## src/rtl/load_store_unit.sv

```systemverilog
// Load/store unit: decodes a memory op, issues one aligned data-memory access,
// extends load results and flags misalignment or ack timeout with a done pulse.
module load_store_unit #(
   parameter logic [7:0] TIMEOUT = 8'd255
) (
   input  logic        i_clk,
   input  logic        i_rst_n,
   input  logic        i_start,
   input  logic [3:0]  i_mem_op,
   input  logic [31:0] i_addr,
   input  logic [31:0] i_store_data,
   output logic        o_busy,
   output logic        o_done,
   output logic [31:0] o_load_data,
   output logic        o_addr_err,
   output logic        o_bus_err,
   output logic        o_dmem_req,
   output logic        o_dmem_we,
   output logic [31:0] o_dmem_addr,
   output logic [3:0]  o_dmem_be,
   output logic [31:0] o_dmem_wdata,
   input  logic        i_dmem_ack,
   input  logic [31:0] i_dmem_rdata
);

   localparam logic [3:0] OP_LB  = 4'd1;
   localparam logic [3:0] OP_LBU = 4'd2;
   localparam logic [3:0] OP_LH  = 4'd3;
   localparam logic [3:0] OP_LHU = 4'd4;
   localparam logic [3:0] OP_LW  = 4'd5;
   localparam logic [3:0] OP_SB  = 4'd6;
   localparam logic [3:0] OP_SH  = 4'd7;
   localparam logic [3:0] OP_SW  = 4'd8;

   localparam logic [1:0] SZ_B = 2'd0;
   localparam logic [1:0] SZ_H = 2'd1;
   localparam logic [1:0] SZ_W = 2'd2;

   typedef enum logic [1:0] {S_IDLE, S_ACCESS, S_FINISH} state_t;

   state_t      r_state;
   logic [7:0]  r_wait;
   logic        r_is_load;
   logic        r_sext;
   logic [1:0]  r_size;
   logic [1:0]  r_addr_lo;
   logic        r_addr_err_pend;
   logic        r_bus_err_pend;

   logic        w_is_load;
   logic        w_is_store;
   logic        w_sext;
   logic [1:0]  w_size;
   logic        w_misalign;
   logic        w_legal;
   logic [3:0]  w_be;
   logic [31:0] w_wdata;
   logic [31:0] w_lane;
   logic [31:0] w_load_ext;
   logic [7:0]  w_wait_nxt;

   // Decode the incoming request into direction, size and lane pattern
   always_comb begin
      w_is_load  = 1'b0;
      w_is_store = 1'b0;
      w_sext     = 1'b0;
      w_size     = SZ_B;
      case (i_mem_op)
         OP_LB:   begin w_is_load  = 1'b1; w_sext = 1'b1; w_size = SZ_B; end
         OP_LBU:  begin w_is_load  = 1'b1;                w_size = SZ_B; end
         OP_LH:   begin w_is_load  = 1'b1; w_sext = 1'b1; w_size = SZ_H; end
         OP_LHU:  begin w_is_load  = 1'b1;                w_size = SZ_H; end
         OP_LW:   begin w_is_load  = 1'b1;                w_size = SZ_W; end
         OP_SB:   begin w_is_store = 1'b1;                w_size = SZ_B; end
         OP_SH:   begin w_is_store = 1'b1;                w_size = SZ_H; end
         OP_SW:   begin w_is_store = 1'b1;                w_size = SZ_W; end
         default: ;
      endcase

      w_misalign = ((w_size == SZ_H) && i_addr[0]) ||
                   ((w_size == SZ_W) && (i_addr[1:0] != 2'b00));
      w_legal    = (w_is_load || w_is_store) && !w_misalign;

      case (w_size)
         SZ_B:    begin w_be = 4'b0001 << i_addr[1:0]; w_wdata = {4{i_store_data[7:0]}};  end
         SZ_H:    begin w_be = 4'b0011 << i_addr[1:0]; w_wdata = {2{i_store_data[15:0]}}; end
         default: begin w_be = 4'b1111;                w_wdata = i_store_data;            end
      endcase
   end

   // Shift the addressed lane down to bit 0 and extend it
   always_comb begin
      w_lane = i_dmem_rdata >> {r_addr_lo, 3'b000};
      case (r_size)
         SZ_B:    w_load_ext = {{24{r_sext & w_lane[7]}},  w_lane[7:0]};
         SZ_H:    w_load_ext = {{16{r_sext & w_lane[15]}}, w_lane[15:0]};
         default: w_load_ext = w_lane;
      endcase
   end

   assign w_wait_nxt = r_wait + 8'd1;

   // Control FSM with registered outputs
   always_ff @(posedge i_clk) begin
      if (!i_rst_n) begin
         r_state         <= S_IDLE;
         r_wait          <= 8'd0;
         r_is_load       <= 1'b0;
         r_sext          <= 1'b0;
         r_size          <= SZ_B;
         r_addr_lo       <= 2'b00;
         r_addr_err_pend <= 1'b0;
         r_bus_err_pend  <= 1'b0;
         o_busy          <= 1'b0;
         o_done          <= 1'b0;
         o_load_data     <= 32'd0;
         o_addr_err      <= 1'b0;
         o_bus_err       <= 1'b0;
         o_dmem_req      <= 1'b0;
         o_dmem_we       <= 1'b0;
         o_dmem_addr     <= 32'd0;
         o_dmem_be       <= 4'd0;
         o_dmem_wdata    <= 32'd0;
      end else begin
         o_done     <= 1'b0;
         o_addr_err <= 1'b0;
         o_bus_err  <= 1'b0;
         case (r_state)
            S_IDLE: begin
               if (i_start) begin
                  r_is_load       <= w_is_load;
                  r_sext          <= w_sext;
                  r_size          <= w_size;
                  r_addr_lo       <= i_addr[1:0];
                  r_addr_err_pend <= w_misalign && (w_is_load || w_is_store);
                  r_bus_err_pend  <= 1'b0;
                  r_wait          <= 8'd0;
                  o_busy          <= 1'b1;
                  if (w_legal) begin
                     r_state      <= S_ACCESS;
                     o_dmem_req   <= 1'b1;
                     o_dmem_we    <= w_is_store;
                     o_dmem_addr  <= {i_addr[31:2], 2'b00};
                     o_dmem_be    <= w_be;
                     o_dmem_wdata <= w_wdata;
                  end else begin
                     r_state <= S_FINISH;
                  end
               end
            end
            S_ACCESS: begin
               // An ack in the timeout cycle still completes the access cleanly
               if (i_dmem_ack) begin
                  if (r_is_load) o_load_data <= w_load_ext;
                  o_dmem_req <= 1'b0;
                  o_dmem_we  <= 1'b0;
                  r_state    <= S_FINISH;
               end else if (w_wait_nxt == TIMEOUT) begin
                  r_wait         <= w_wait_nxt;
                  r_bus_err_pend <= 1'b1;
                  o_dmem_req     <= 1'b0;
                  o_dmem_we      <= 1'b0;
                  r_state        <= S_FINISH;
               end else begin
                  r_wait <= w_wait_nxt;
               end
            end
            S_FINISH: begin
               o_done     <= 1'b1;
               o_addr_err <= r_addr_err_pend;
               o_bus_err  <= r_bus_err_pend;
               o_busy     <= 1'b0;
               r_state    <= S_IDLE;
            end
            default: begin
               o_busy  <= 1'b0;
               r_state <= S_IDLE;
            end
         endcase
      end
   end

endmodule

```

## config.mk

```make
export PLATFORM = asap7
export DESIGN_NAME = load_store_unit
export DESIGN_NICKNAME = d
export VERILOG_FILES = /design/src/rtl/load_store_unit.sv
export SDC_FILE = /design/constraint.sdc
export NUM_CORES = 1
export LEC_CHECK = 0
export BUFFER_PORTS_ARGS = -buffer_cell BUFx2_ASAP7_75t_R
export CAP_MARGIN = 40
export CORE_ASPECT_RATIO = 0.6
export CORE_MARGIN = 0.5
export CORE_UTILIZATION = 35
export CORNER = BC
export CTS_BUF_LIST = BUFx16f_ASAP7_75t_R
export CTS_CLUSTER_DIAMETER = 10
export DETAILED_ROUTE_END_ITERATION = 10
export GPL_TIMING_DRIVEN = 0
export SETUP_SLACK_MARGIN = 30.0
export SLEW_MARGIN = 20
export SYNTH_ARGS = -nofsm -noshare
export SYNTH_HDL_FRONTEND = slang
export SYNTH_SLANG_ARGS = --single-unit
```

## constraint.sdc

```tcl
# times in ps, capacitances in fF
create_clock -name i_clk -period 408 [get_ports i_clk]
set_input_delay 20.4 -clock i_clk [delete_from_list [all_inputs] [get_ports i_clk]]
set_output_delay 20.4 -clock i_clk [all_outputs]
set_load 3 [all_outputs]
```

Word-level counts from Yosys, hierarchy flattened
Cells that the tools add are included.
- flip-flop bits (word level): 122
- bits in latches: 0
- memory bits (writable): 0
- bits in read-only memories: 0
- input bits: 104
- word-level logic and storage cells: 100
- memories: 0
- add/subtract/negate cells: 1
- multipliers: 0
- divide/modulo/power cells: 0
- $lt $le $gt $ge: 0
- equality and inequality tests: 19
- shift-type cells: 3
- mux-type cells: 30
- bitwise gates (word level): 3
- reductions and logical operators: 26
- operators by type and width (cell ; number):
    $pmux 32 s2 ; 2
    $shr 32x5->32 ; 1
    $eq 4x3->1 const B ; 4
    $mux 8 ; 2
    $pmux 8 s2 ; 1
    $mux 1 ; 14
    $reduce_and 3->1 ; 3
    $add 8x1->8 const B ; 1
    $eq 4x2->1 const B ; 2
    $eq 8x8->1 const B ; 1
    $mux 2 ; 4
    $ne 2x2->1 const B ; 4
    $pmux 1 s2 ; 4
    $pmux 2 s2 ; 2
    $pmux 4 s2 ; 1
    $reduce_and 2->1 ; 4
    $reduce_and 4->1 ; 2
    $eq 2x1->1 const B ; 3
    $logic_not 2->1 ; 3
    $reduce_or 3->1 ; 2
    $reduce_or 5->1 ; 1
    $eq 2x2->1 const B ; 2
    $eq 4x1->1 const B ; 1
    $eq 4x4->1 const B ; 1
    10 further kinds ; 17

Depth between registers and ports, before layout
Gate-level depths: netlist (run 1).
- depth in word-level cells: 11
- mapped depth: 9

Worst setup path before layout (run 1)
No wires, ideal clock.
- path kind: reg-to-reg
- start: register r_addr_lo[0]
- end: register o_load_data[24]
- setup time: 7.0 ps
- arrival time: 199.6 ps
- setup slack: 201.4 ps
- stages on the path, launching flop included: 8
- path buffers: 1
- period minus slack after synthesis: 206.6 ps
- cell sequence: DFFHQNx1 > INVx1 > AO21x1 > AO221x1 > OA211x2 > BUFx2 > OR2x2 > OA21x2
- cells in the longest elaborated chain, start to end: 3
- elaborated cells on any way between the ends: 4
- classes of those cells: shift: 1; mux: 1; bitwise: 2
- RTL lines (item ; line ; text):
    start: declaration ; 46 ; logic [1:0] r_addr_lo;
    start signal: assignment ; 134 ; r_addr_lo <= i_addr[1:0];
    $shr 32x5->32 * ; 93 ; w_lane = i_dmem_rdata >> {r_addr_lo, 3'b000};
    $and 1x1->1, on equally long branches ; 96, 95 ;
    $pmux 32 s2 * ; 94 ; case (r_size)
    end signal: assignment ; 154 ; if (r_is_load) o_load_data <= w_load_ext;
    end: declaration ; 14 ; output logic [31:0] o_load_data,
Every way passes the cells marked *; elsewhere a longest branch is shown, timed or not.
A chain may end at the register's enable or synchronous reset.

Worst setup path in the final report (run 1)
- start: register r_addr_lo[0]
- end: register o_load_data[28]
Same word-level chain as after synthesis.

==> results of run 1 <==
## power breakdown
part	total, uW	switching, uW	leakage, uW	internal [uW]
clock network	637	223	0.00628	414
logic	254	131	0.0503	123
registers	506	13.0	0.0200	493
## routing by layer
layer  global-route usage (%)  up-vias
M3                       15.2      529
M6                          0        0
M2                       27.6     3988
M7                          0        -
M1                          -     2905
M5                       2.90        0
M4                       4.73      146
## cells by family after synthesis
| family | Yosys count | synth area share, % |
|---|---|---|
| flops | 122 | 40.4 |
| xor+xnor | 2 | 0.365 |
| simple gates | 191 | 19.2 |
| buf+inv | 185 | 11.4 |
| other cells | 1 | 0.0497 |
| compound gates | 229 | 28.5 |
## area by class of cell
type	count	area share, %
tap	90	2.33
inverter	133	5.22
buffer	52	3.73
multi-input combinational	422	37.6
clock inverter	14	0.686
timing repair buffer	211	13.7
tie	2	0.0777
sequential	122	31.6
clock buffer	18	5.13
## sequential cells by signal, indices dropped and copies added (netlist names), 2 cells and up
name,flops
o_dmem_be,4
o_dmem_addr,30
o_load_data,32
r_state,2
r_size,2
r_wait,8
o_dmem_wdata,32
r_addr_lo,2
## path summary, 6_finish.rpt
check	cells after the start	endpoint	start	slack (ps)
worst max-delay path	7	o_load_data[28]	r_addr_lo[0]	171
worst min-delay path	4	r_is_load	i_mem_op[1]	2
worst min register to register	1	o_addr_err	r_addr_err_pend	36
worst max register to register	7	o_load_data[28]	r_addr_lo[0]	171
## metrics by stage
| stage | total power, uW | hold slack (ps) |
|---|---|---|
| after floorplan | 695 | 31.5 |
| after global placement | 769 | 41.7 |
| after detailed placement | 769 | 40.4 |
| after CTS | 1400 | 0.535 |
| after global routing | 1430 | 1.03 |
| final | 1400 | 1.64 |
## worst max-delay path, cell delays in order (launching register included)
cell and delay (ps):
DFFHQNx1_ASAP7_75t_R 48, INVx1_ASAP7_75t_R 29, AO21x1_ASAP7_75t_R 25, AO221x1_ASAP7_75t_R 22, OA211x2_ASAP7_75t_R 25, BUFx2_ASAP7_75t_R 22, OR2x2_ASAP7_75t_R 28, OA21x2_ASAP7_75t_R 20
## what timing repair did
item | CTS | global route
endpoints found under the setup margin | 0 | 0
endpoints found under the hold margin | 8 | 0
hold buffers | 8 | 0
## cells in the final DEF, fill, tap and decap left out, types with 18 or more instances in the layout
cell type	instances
AO21x1_ASAP7_75t_R	49
OA211x2_ASAP7_75t_R	97
OR2x2_ASAP7_75t_R	35
BUFx16f_ASAP7_75t_R	18
NAND2x1_ASAP7_75t_R	37
AND2x2_ASAP7_75t_R	48
OR3x1_ASAP7_75t_R	29
OA21x2_ASAP7_75t_R	42
BUFx2_ASAP7_75t_R	255
INVx1_ASAP7_75t_R	134
DFFHQNx1_ASAP7_75t_R	122
==> results.toml, run 1 <==
[synthesis]
yosys.cell_count.top_type = "INVx1_ASAP7_75t_R"
synth_ff_type = "DFFHQNx1_ASAP7_75t_R"
synth.largest_area_cell = "DFFHQNx1_ASAP7_75t_R"
netlist_instances = 730
synth-seq-cells = 122
postSynthAreaPerCell_um2 = 0.121
synth.top_cells.by_count = "INVx1_ASAP7_75t_R, DFFHQNx1_ASAP7_75t_R, OA211x2_ASAP7_75t_R, AO21x1_ASAP7_75t_R, AND2x2_ASAP7_75t_R"
post_synth_instance_area_um2 = 88.0
yosysWarnings = 1
yosys-top-cells-area = "DFFHQNx1_ASAP7_75t_R, OA211x2_ASAP7_75t_R, INVx1_ASAP7_75t_R"
ys_types = 28
synth-seq-area-share_pct = 40.4
synth_top_area_share_pct = 40.4
ys_async_sr_fraction_pct = 0

[sta]
tns_ps = 0
timing.final.crit_share_pct = 58.1
fin_skew_ps = 13.3
max_freq_mhz = 4220
finalCriticalPeriod_ps = 237
setup_slack_after_layout_ps = 171
report.final.slew_viol_count = 0
max_slew.worst_pin.slew_ps = 57.9
finalHoldViolCount = 0
max-slew-margin-rel_pct = 81.9
setup_violations = 0
rsz_0062_raised_after_global_routing = "no"

[detailed_routing]
wl_m3_um = 896
detail_route.iter0.violations = 217
drtPass1Iterations = 4
vias_per_cell = 7.11
antenna_violating_nets_post_route = 0
top_layer = "M5"
m2_length_um = 1120
wire_length_per_cell_after_detailed_routing_um = 2.25
detailroute.via_count = 7568
drc_errors = 0
detailroute.wirelength.m4_um = 281
route.final.wire_length_um = 2390

[finish]
multiInputGateArea_um2 = 42.3
final_nets = 1065
number_of_inserted_filler_cells_in_the_final_layout = 1361
synthToLayoutAreaGrowth_pct = 28.0
finalInstanceArea_um2 = 113
layout.area.seq_um2 = 35.6
layout_utilization_pct = 45.4
antenna_cells = 0
share_of_layout_cells_above_drive_strength_1_pct = 53.4
instances_no_fill = 1064

[worst_setup_path]
critPathArrivalTime_ps = 275
timing.critical_path.from_type = "register"
critical_path.max_fanout = 9
timing_worst_setup_path_type = "reg2reg"
critical_path.endpoint_type = "register"
cp.required_ps = 446

[floorplanning]
floorplan.initialDensity_pct = 35.5
core_area_um2 = 248
die_height_um = 13.3
overall_die_area_um2 = 285
die_boundary_width_um = 21.5
top_level_ports = 210
placementRows = 45

[cts]
cts.repair.resized = 0
clock-sinks = 122
insertion_delay_of_the_later_clocked_pin_in_the_worst_skew_pair_ps = 55
postCtsSetupBuffers = 0
cts_buffer_depth = 2
number_of_buffers_added_by_the_clock_tree_synthesis_step = 17
clock-root-buffer = "BUFx16f_ASAP7_75t_R"
clock_tree.htree_level_count = 4
cts_tree = "done"
cts.reportedPaths.clkPinSlew_ps = 9

[placement]
detailed_place.area_um2 = 105
numPlacedInstances = 1024
global_placement_routability_congestion = 0.560
buffer_ports.inserted = 203
dp.final_hpwl_um = 1840
pre_cts_slack_ps = 172

[power]
pwr_density_cell_nw_per_um2 = 12400
p_leak_uw = 0.0765
vdd_drop_max_v = 0.00463

[run_status]
run_status = "completed"

[global_routing]
grt_pass1_vias = 6804
gr-usage-all-layers_pct = 10.2
grt_max_degree = 17
grt_first_pass_wirelength_um = 3560
gr-total-overflow = 0

[flow_run]
timing.max_cap.violations = 0

[min_path]
path_type_of_the_worst_min_delay_path = "in2reg"
Note: power is estimated with default switching activity, not from simulation.
==> run 2: changes to the inputs <==
==> constraint.sdc (replaced) <==
# times in ps, capacitances in fF
create_clock -name i_clk -period 220 [get_ports i_clk]
set_input_delay 11 -clock i_clk [delete_from_list [all_inputs] [get_ports i_clk]]
set_output_delay 11 -clock i_clk [all_outputs]
set_load 3 [all_outputs]
==> results.toml, run 2 (synthesized netlist as in run 1, its figures left out) <==
[sta]
max_slew.worst_pin.slew_ps = 56.6
setup_violations = 0
fin_skew_ps = 4.20
max_freq_mhz = 5050
max-slew-margin-rel_pct = 82.3
finalCriticalPeriod_ps = 198
finalHoldViolCount = 0
report.final.slew_viol_count = 0
setup_slack_after_layout_ps = 22.0
rsz_0062_raised_after_global_routing = "yes"
timing.final.crit_share_pct = 90.0

[cts]
cts.reportedPaths.clkPinSlew_ps = 10
number_of_buffers_added_by_the_clock_tree_synthesis_step = 17
insertion_delay_of_the_later_clocked_pin_in_the_worst_skew_pair_ps = 46
cts_buffer_depth = 2
clock-root-buffer = "BUFx16f_ASAP7_75t_R"
clock-sinks = 122
cts_tree = "done"
clock_tree.htree_level_count = 4

[floorplanning]
die_height_um = 13.3
overall_die_area_um2 = 285
core_area_um2 = 248
die_boundary_width_um = 21.5
placementRows = 45
floorplan.initialDensity_pct = 35.5
top_level_ports = 210

[min_path]
worstHoldStart = "i_addr[7]"
endpoint_worst_hold = "o_dmem_addr[7]"
path_type_of_the_worst_min_delay_path = "in2reg"
timing.hold.worst_path_depth = 3

[worst_setup_path]
timing.critical_path.from_type = "register"
cp.required_ps = 253
ff2ff_path_depth = 6
rrSetupSlack_ps = 22
timing.rr.start = "r_wait[3]"
timing_worst_setup_path_type = "reg2reg"
critical_path.max_fanout = 3
critical_path.endpoint_type = "register"
critPathArrivalTime_ps = 231
crit-reg2reg-capture = "o_dmem_we"

[finish]
largestRegisters = "o_dmem_wdata x32, o_load_data x32, o_dmem_addr x30"
share_of_layout_cells_above_drive_strength_1_pct = 58.3
layout_utilization_pct = 48.7
layout_common_cells = "BUFx2_ASAP7_75t_R, INVx1_ASAP7_75t_R, DFFHQNx1_ASAP7_75t_R"
antenna_cells = 0
synthToLayoutAreaGrowth_pct = 37.3
commonest_non_fill_non_tap_cell_in_the_layout = "BUFx2_ASAP7_75t_R"
final_nets = 1145
instances_no_fill = 1144
finalInstanceArea_um2 = 121
number_of_inserted_filler_cells_in_the_final_layout = 1379

[global_routing]
gr-usage-all-layers_pct = 10.3
gr-total-overflow = 0
grt_max_degree = 17
grt_first_pass_wirelength_um = 3650
grt_pass1_vias = 7162

[power]
clockPowerShare_pct = 46.7
vdd_drop_max_v = 0.00826
report.power.total_uw = 2740
p_leak_uw = 0.0849
p_sw_share_pct = 26.0
sequential_power_share_pct = 34.2
pwr_density_cell_nw_per_um2 = 22700
intPower_uw = 2030
power.share.combinational_pct = 19.1
p_switching_uw = 712

[detailed_routing]
drtPass1Iterations = 6
wire_length_per_cell_after_detailed_routing_um = 2.15
antenna_violating_nets_post_route = 0
drc_errors = 0
detailroute.via_count = 7820
vias_per_cell = 6.84
detail_route.iter0.violations = 146
route.final.wire_length_um = 2450

[run_status]
run_status = "completed"

[placement]
buffer_ports.inserted = 203
dp.final_hpwl_um = 1840
pre_cts_slack_ps = -6.72
global_placement_routability_congestion = 0.555
detailed_place.area_um2 = 106
numPlacedInstances = 1024

[flow_run]
timing.max_cap.violations = 0
-- run 2: cell types whose count changed in the layout (fill, tap and decap cells not counted), moves of 2 or more --
cell	previous run	this run
BUFx16f_ASAP7_75t_R	18	20
BUFx6f_ASAP7_75t_R	5	14
BUFx2_ASAP7_75t_R	255	300
DFFHQNx2_ASAP7_75t_R	0	5
DFFHQNx1_ASAP7_75t_R	122	117
INVx3_ASAP7_75t_R	2	4
INVx1_ASAP7_75t_R	134	127
BUFx3_ASAP7_75t_R	3	24
INVx5_ASAP7_75t_R	0	2
BUFx4f_ASAP7_75t_R	0	4
-- run 2: power groups by stage --
| stage | logic (uW) | registers, uW | clock network, uW |
|---|---|---|---|
| after floorplan | 334 | 958 | 0 |
| after global routing | 545 | 939 | 1320 |
| after CTS | 511 | 939 | 1290 |
| after detailed placement | 467 | 961 | 0 |
| after global placement | 468 | 961 | 0 |
| final | 523 | 938 | 1280 |
-- run 2: repair_timing --
action                     in CTS  in global routing
gates resized for setup        21                 20
pin swaps                       7                 15
hold endpoints to repair       56                  3
setup endpoints to repair      94                 94
setup buffers                  13                  8
hold buffers                   64                  3
-- run 2: layer usage --
layer | track usage (%) | routed length, um | vias to the layer above
M7 | 0 | 0 | -
M6 | 0 | 0 | 0
M5 | 2.73 | 80 | 0
M4 | 4.73 | 277 | 135
M3 | 15.9 | 945 | 543
M2 | 27.9 | 1150 | 4077
M1 | - | - | 3065
-- run 2: how the worst max path moves through the flow --
| stage | startpoint | end | slack, ps | cells past startpoint |
|---|---|---|---|---|
| 2_1_floorplan | r_wait[4] | o_dmem_we | 21 | 6 |
| 3_3_place_gp | i_mem_op[3] | o_dmem_wdata[21] | -8 | 9 |
| 3_5_place_dp | i_mem_op[3] | o_dmem_wdata[21] | -7 | 9 |
| 4_1_cts | r_wait[5] | o_dmem_we | 18 | 6 |
| 5_1_grt | r_wait[4] | o_dmem_we | 20 | 6 |
| 6_report | r_wait[3] | o_dmem_we | 22 | 6 |
-- run 2: area by class of cell --
class / count / area [um2] / share of cell area (%)
sequential: 122 / 35.6 / 29.5
clock buffer: 20 / 6.42 / 5.31
tap: 90 / 2.62 / 2.17
multi-input combinational: 422 / 42.5 / 35.2
buffer: 52 / 5.04 / 4.18
tie: 2 / 0.0875 / 0.0724
clock inverter: 12 / 0.773 / 0.640
timing repair buffer: 291 / 21.7 / 18.0
inverter: 133 / 5.98 / 4.95
-- run 2: worst max-delay path: stages, from the launching register on --
cell and delay (ps):
DFFHQNx1_ASAP7_75t_R 42, OR4x1_ASAP7_75t_R 31, OR5x1_ASAP7_75t_R 32, AO221x1_ASAP7_75t_R 26, AO31x2_ASAP7_75t_R 19, AO221x1_ASAP7_75t_R 25
AOI21x1_ASAP7_75t_R 9
-- run 2: per-stage QoR --
step,TNS [ps],hold WS [ps]
3_3_place_gp,-109,36.2
6_report,0,0.938
3_5_place_dp,-63.8,36.3
2_1_floorplan,0,22.1
5_1_grt,0,0.135
4_1_cts,0,0.846
==> run 3: changes to the inputs <==
--- a/config.mk
+++ b/config.mk
@@ -5,6 +5,7 @@
 export SDC_FILE = /design/constraint.sdc
 export NUM_CORES = 1
 export LEC_CHECK = 0
+export ABC_AREA = 1
 export BUFFER_PORTS_ARGS = -buffer_cell BUFx2_ASAP7_75t_R
 export CAP_MARGIN = 40
 export CORE_ASPECT_RATIO = 0.6
==> results.toml, run 3 <==
[synthesis]
synth-seq-cells = 122
yosys-top-cells-area = "DFFHQNx1_ASAP7_75t_R, NAND2x2_ASAP7_75t_R, AOI21x1_ASAP7_75t_R"
ys_types = 31
synth_ff_type = "DFFHQNx1_ASAP7_75t_R"
synth.top_cells.by_count = "INVx1_ASAP7_75t_R, DFFHQNx1_ASAP7_75t_R, AOI21x1_ASAP7_75t_R, NAND2x2_ASAP7_75t_R, NAND2x1_ASAP7_75t_R"
netlist_instances = 842
synth.largest_area_cell = "DFFHQNx1_ASAP7_75t_R"
yosysWarnings = 1
synth_top_area_share_pct = 33.4
ys_async_sr_fraction_pct = 0
post_synth_instance_area_um2 = 106
postSynthAreaPerCell_um2 = 0.126
yosys.cell_count.top_type = "INVx1_ASAP7_75t_R"
synth-seq-area-share_pct = 33.4

[finish]
synthToLayoutAreaGrowth_pct = 38.9
antenna_cells = 0
number_of_inserted_filler_cells_in_the_final_layout = 1529
share_of_layout_cells_above_drive_strength_1_pct = 52.7
layout.area.seq_um2 = 35.6
multiInputGateArea_um2 = 58.3
commonest_non_fill_non_tap_cell_in_the_layout = "BUFx2_ASAP7_75t_R"
largestRegisters = "o_dmem_wdata x32, o_load_data x32, o_dmem_addr x30"
final_nets = 1365
layout_common_cells = "BUFx2_ASAP7_75t_R, INVx1_ASAP7_75t_R, DFFHQNx1_ASAP7_75t_R"

[placement]
buffer_ports.inserted = 206
dp.final_hpwl_um = 2080
pre_cts_slack_ps = -6.08
global_placement_routability_congestion = 0.575

[floorplanning]
top_level_ports = 210
overall_die_area_um2 = 341
placementRows = 49
die_height_um = 14.5
die_boundary_width_um = 23.5
core_area_um2 = 297
floorplan.initialDensity_pct = 35.8

[min_path]
endpoint_worst_hold = "o_dmem_addr[2]"
timing.hold.worst_path_depth = 5
path_type_of_the_worst_min_delay_path = "in2reg"
worstHoldStart = "i_addr[2]"

[detailed_routing]
detailroute.via_count = 8691
wire_length_per_cell_after_detailed_routing_um = 1.98
detail_route.iter0.violations = 135
drc_errors = 0
vias_per_cell = 6.34
drtPass1Iterations = 4
route.final.wire_length_um = 2720
antenna_violating_nets_post_route = 0

[cts]
clock_tree.htree_level_count = 4
number_of_buffers_added_by_the_clock_tree_synthesis_step = 17
clock-root-buffer = "BUFx16f_ASAP7_75t_R"
cts.reportedPaths.clkPinSlew_ps = 9
insertion_delay_of_the_later_clocked_pin_in_the_worst_skew_pair_ps = 48
cts_buffer_depth = 2
cts_tree = "done"
clock-sinks = 122

[sta]
fin_skew_ps = 5.98
worst_hold_slack_ps = 1.37
finalHoldViolCount = 0
setup_violations = 0
rsz_0062_raised_after_global_routing = "yes"
max_slew.worst_pin.slew_ps = 66.3
report.final.slew_viol_count = 0
timing.final.crit_share_pct = 84.4
max-slew-margin-rel_pct = 79.3
tns_ps = 0
max_freq_mhz = 5380
setup_slack_after_layout_ps = 34.2
finalCriticalPeriod_ps = 186

[worst_setup_path]
critical_path.endpoint_type = "register"
cp.required_ps = 261
critical_path.max_fanout = 5
timing_worst_setup_path_type = "reg2reg"
crit-reg2reg-capture = "o_dmem_addr[31]"
timing.rr.start = "r_state[1]"
timing.critical_path.from_type = "register"
critPathArrivalTime_ps = 227
rrSetupSlack_ps = 34
ff2ff_path_depth = 8

[power]
report.power.total_uw = 2820
pwr_density_cell_nw_per_um2 = 19100
p_leak_uw = 0.106
vdd_drop_max_v = 0.00841

[global_routing]
gr-usage-all-layers_pct = 9.71
gr-total-overflow = 0
grt_max_degree = 17
grt_first_pass_wirelength_um = 4130
grt_pass1_vias = 7943

[flow_run]
timing.max_cap.violations = 0

[run_status]
run_status = "completed"
[run 3: cell count changes after synthesis, sizes merged, moves of 7 or more]
cell   change
OA21       +9
AOI22      +7
AOI21    +100
NOR2      +23
AND3       +9
AND2      -31
OR2       -35
OA211     -94
OR3       -26
INV       +22
NAND2    +119
OAI21     +14
[run 3: through the flow]
stage	cell area, um2	std cells	util [%]
after global routing	148	1371	49.7
after detailed placement	125	1147	41.9
after CTS	146	1354	49.0
final	148	1371	49.7
after floorplan	107	843	-
after global placement	125	1147	41.9
[run 3: power breakdown]
group	switching, uW	total, uW	leakage (uW)	internal (uW)
Clock	436	1280	0.00703	847
Combinational	349	638	0.0784	289
Sequential	10.7	904	0.0201	893
[run 3: critical path: stages (launching register included)]
cell and delay (ps):
DFFHQNx1_ASAP7_75t_R 42, BUFx3_ASAP7_75t_R 17, AND3x4_ASAP7_75t_R 23, INVx6_ASAP7_75t_R 8
OR3x2_ASAP7_75t_R 32, BUFx6f_ASAP7_75t_R 21, BUFx6f_ASAP7_75t_R 19, NAND2x2_ASAP7_75t_R 9
AOI21x1_ASAP7_75t_R 7
[run 3: kinds of logic (layout without fill, tap and decap cells)]
family / Yosys count / count (layout) / synth area share, %
buf+inv: 206 / 636 / 12.2
flops: 122 / 122 / 33.4
compound gates: 267 / 267 / 27.9
xor+xnor: 3 / 3 / 0.452
simple gates: 243 / 243 / 26.0
other cells: 1 / 2 / 0.0411
[run 3: routing by layer]
layer,share of wire [%],global-route usage (%),wire length [um]
M2,47,25.5,1290
M3,39,15.8,1050
M6,0,0,0
M5,4.6,2.87,126
M7,0,0,0
M4,9.4,3.72,256
[run 3: cell type report]
| type | instances | share of cell area, % |
|---|---|---|
| clock buffer | 20 | 4.34 |
| multi-input combinational | 513 | 39.4 |
| tap | 98 | 1.93 |
| timing repair buffer | 399 | 20.6 |
| inverter | 155 | 4.73 |
| sequential | 122 | 24.1 |
| clock inverter | 11 | 0.523 |
| buffer | 51 | 4.29 |
| tie | 2 | 0.0592 |
[run 3: worst max path at each step]
stage / start / end / slack (ps) / cells after the start
floorplan: r_state[0] / r_wait[7] / 29 / 8
global placement: i_mem_op[0] / o_dmem_wdata[12] / -5 / 11
detailed placement: i_mem_op[1] / o_dmem_addr[11] / -6 / 12
CTS: r_state[1] / o_dmem_addr[24] / 28 / 8
global route: r_state[1] / o_dmem_req / 29 / 8
finish: r_state[1] / o_dmem_addr[31] / 34 / 8
[run 3: repair_timing]
action | in CTS | in global routing
setup buffers | 5 | 12
hold endpoints to repair | 93 | 0
setup endpoints to repair | 91 | 86
resized for setup | 20 | 22
cloned | 4 | 5
pin swaps | 2 | 4
hold buffers | 167 | 0
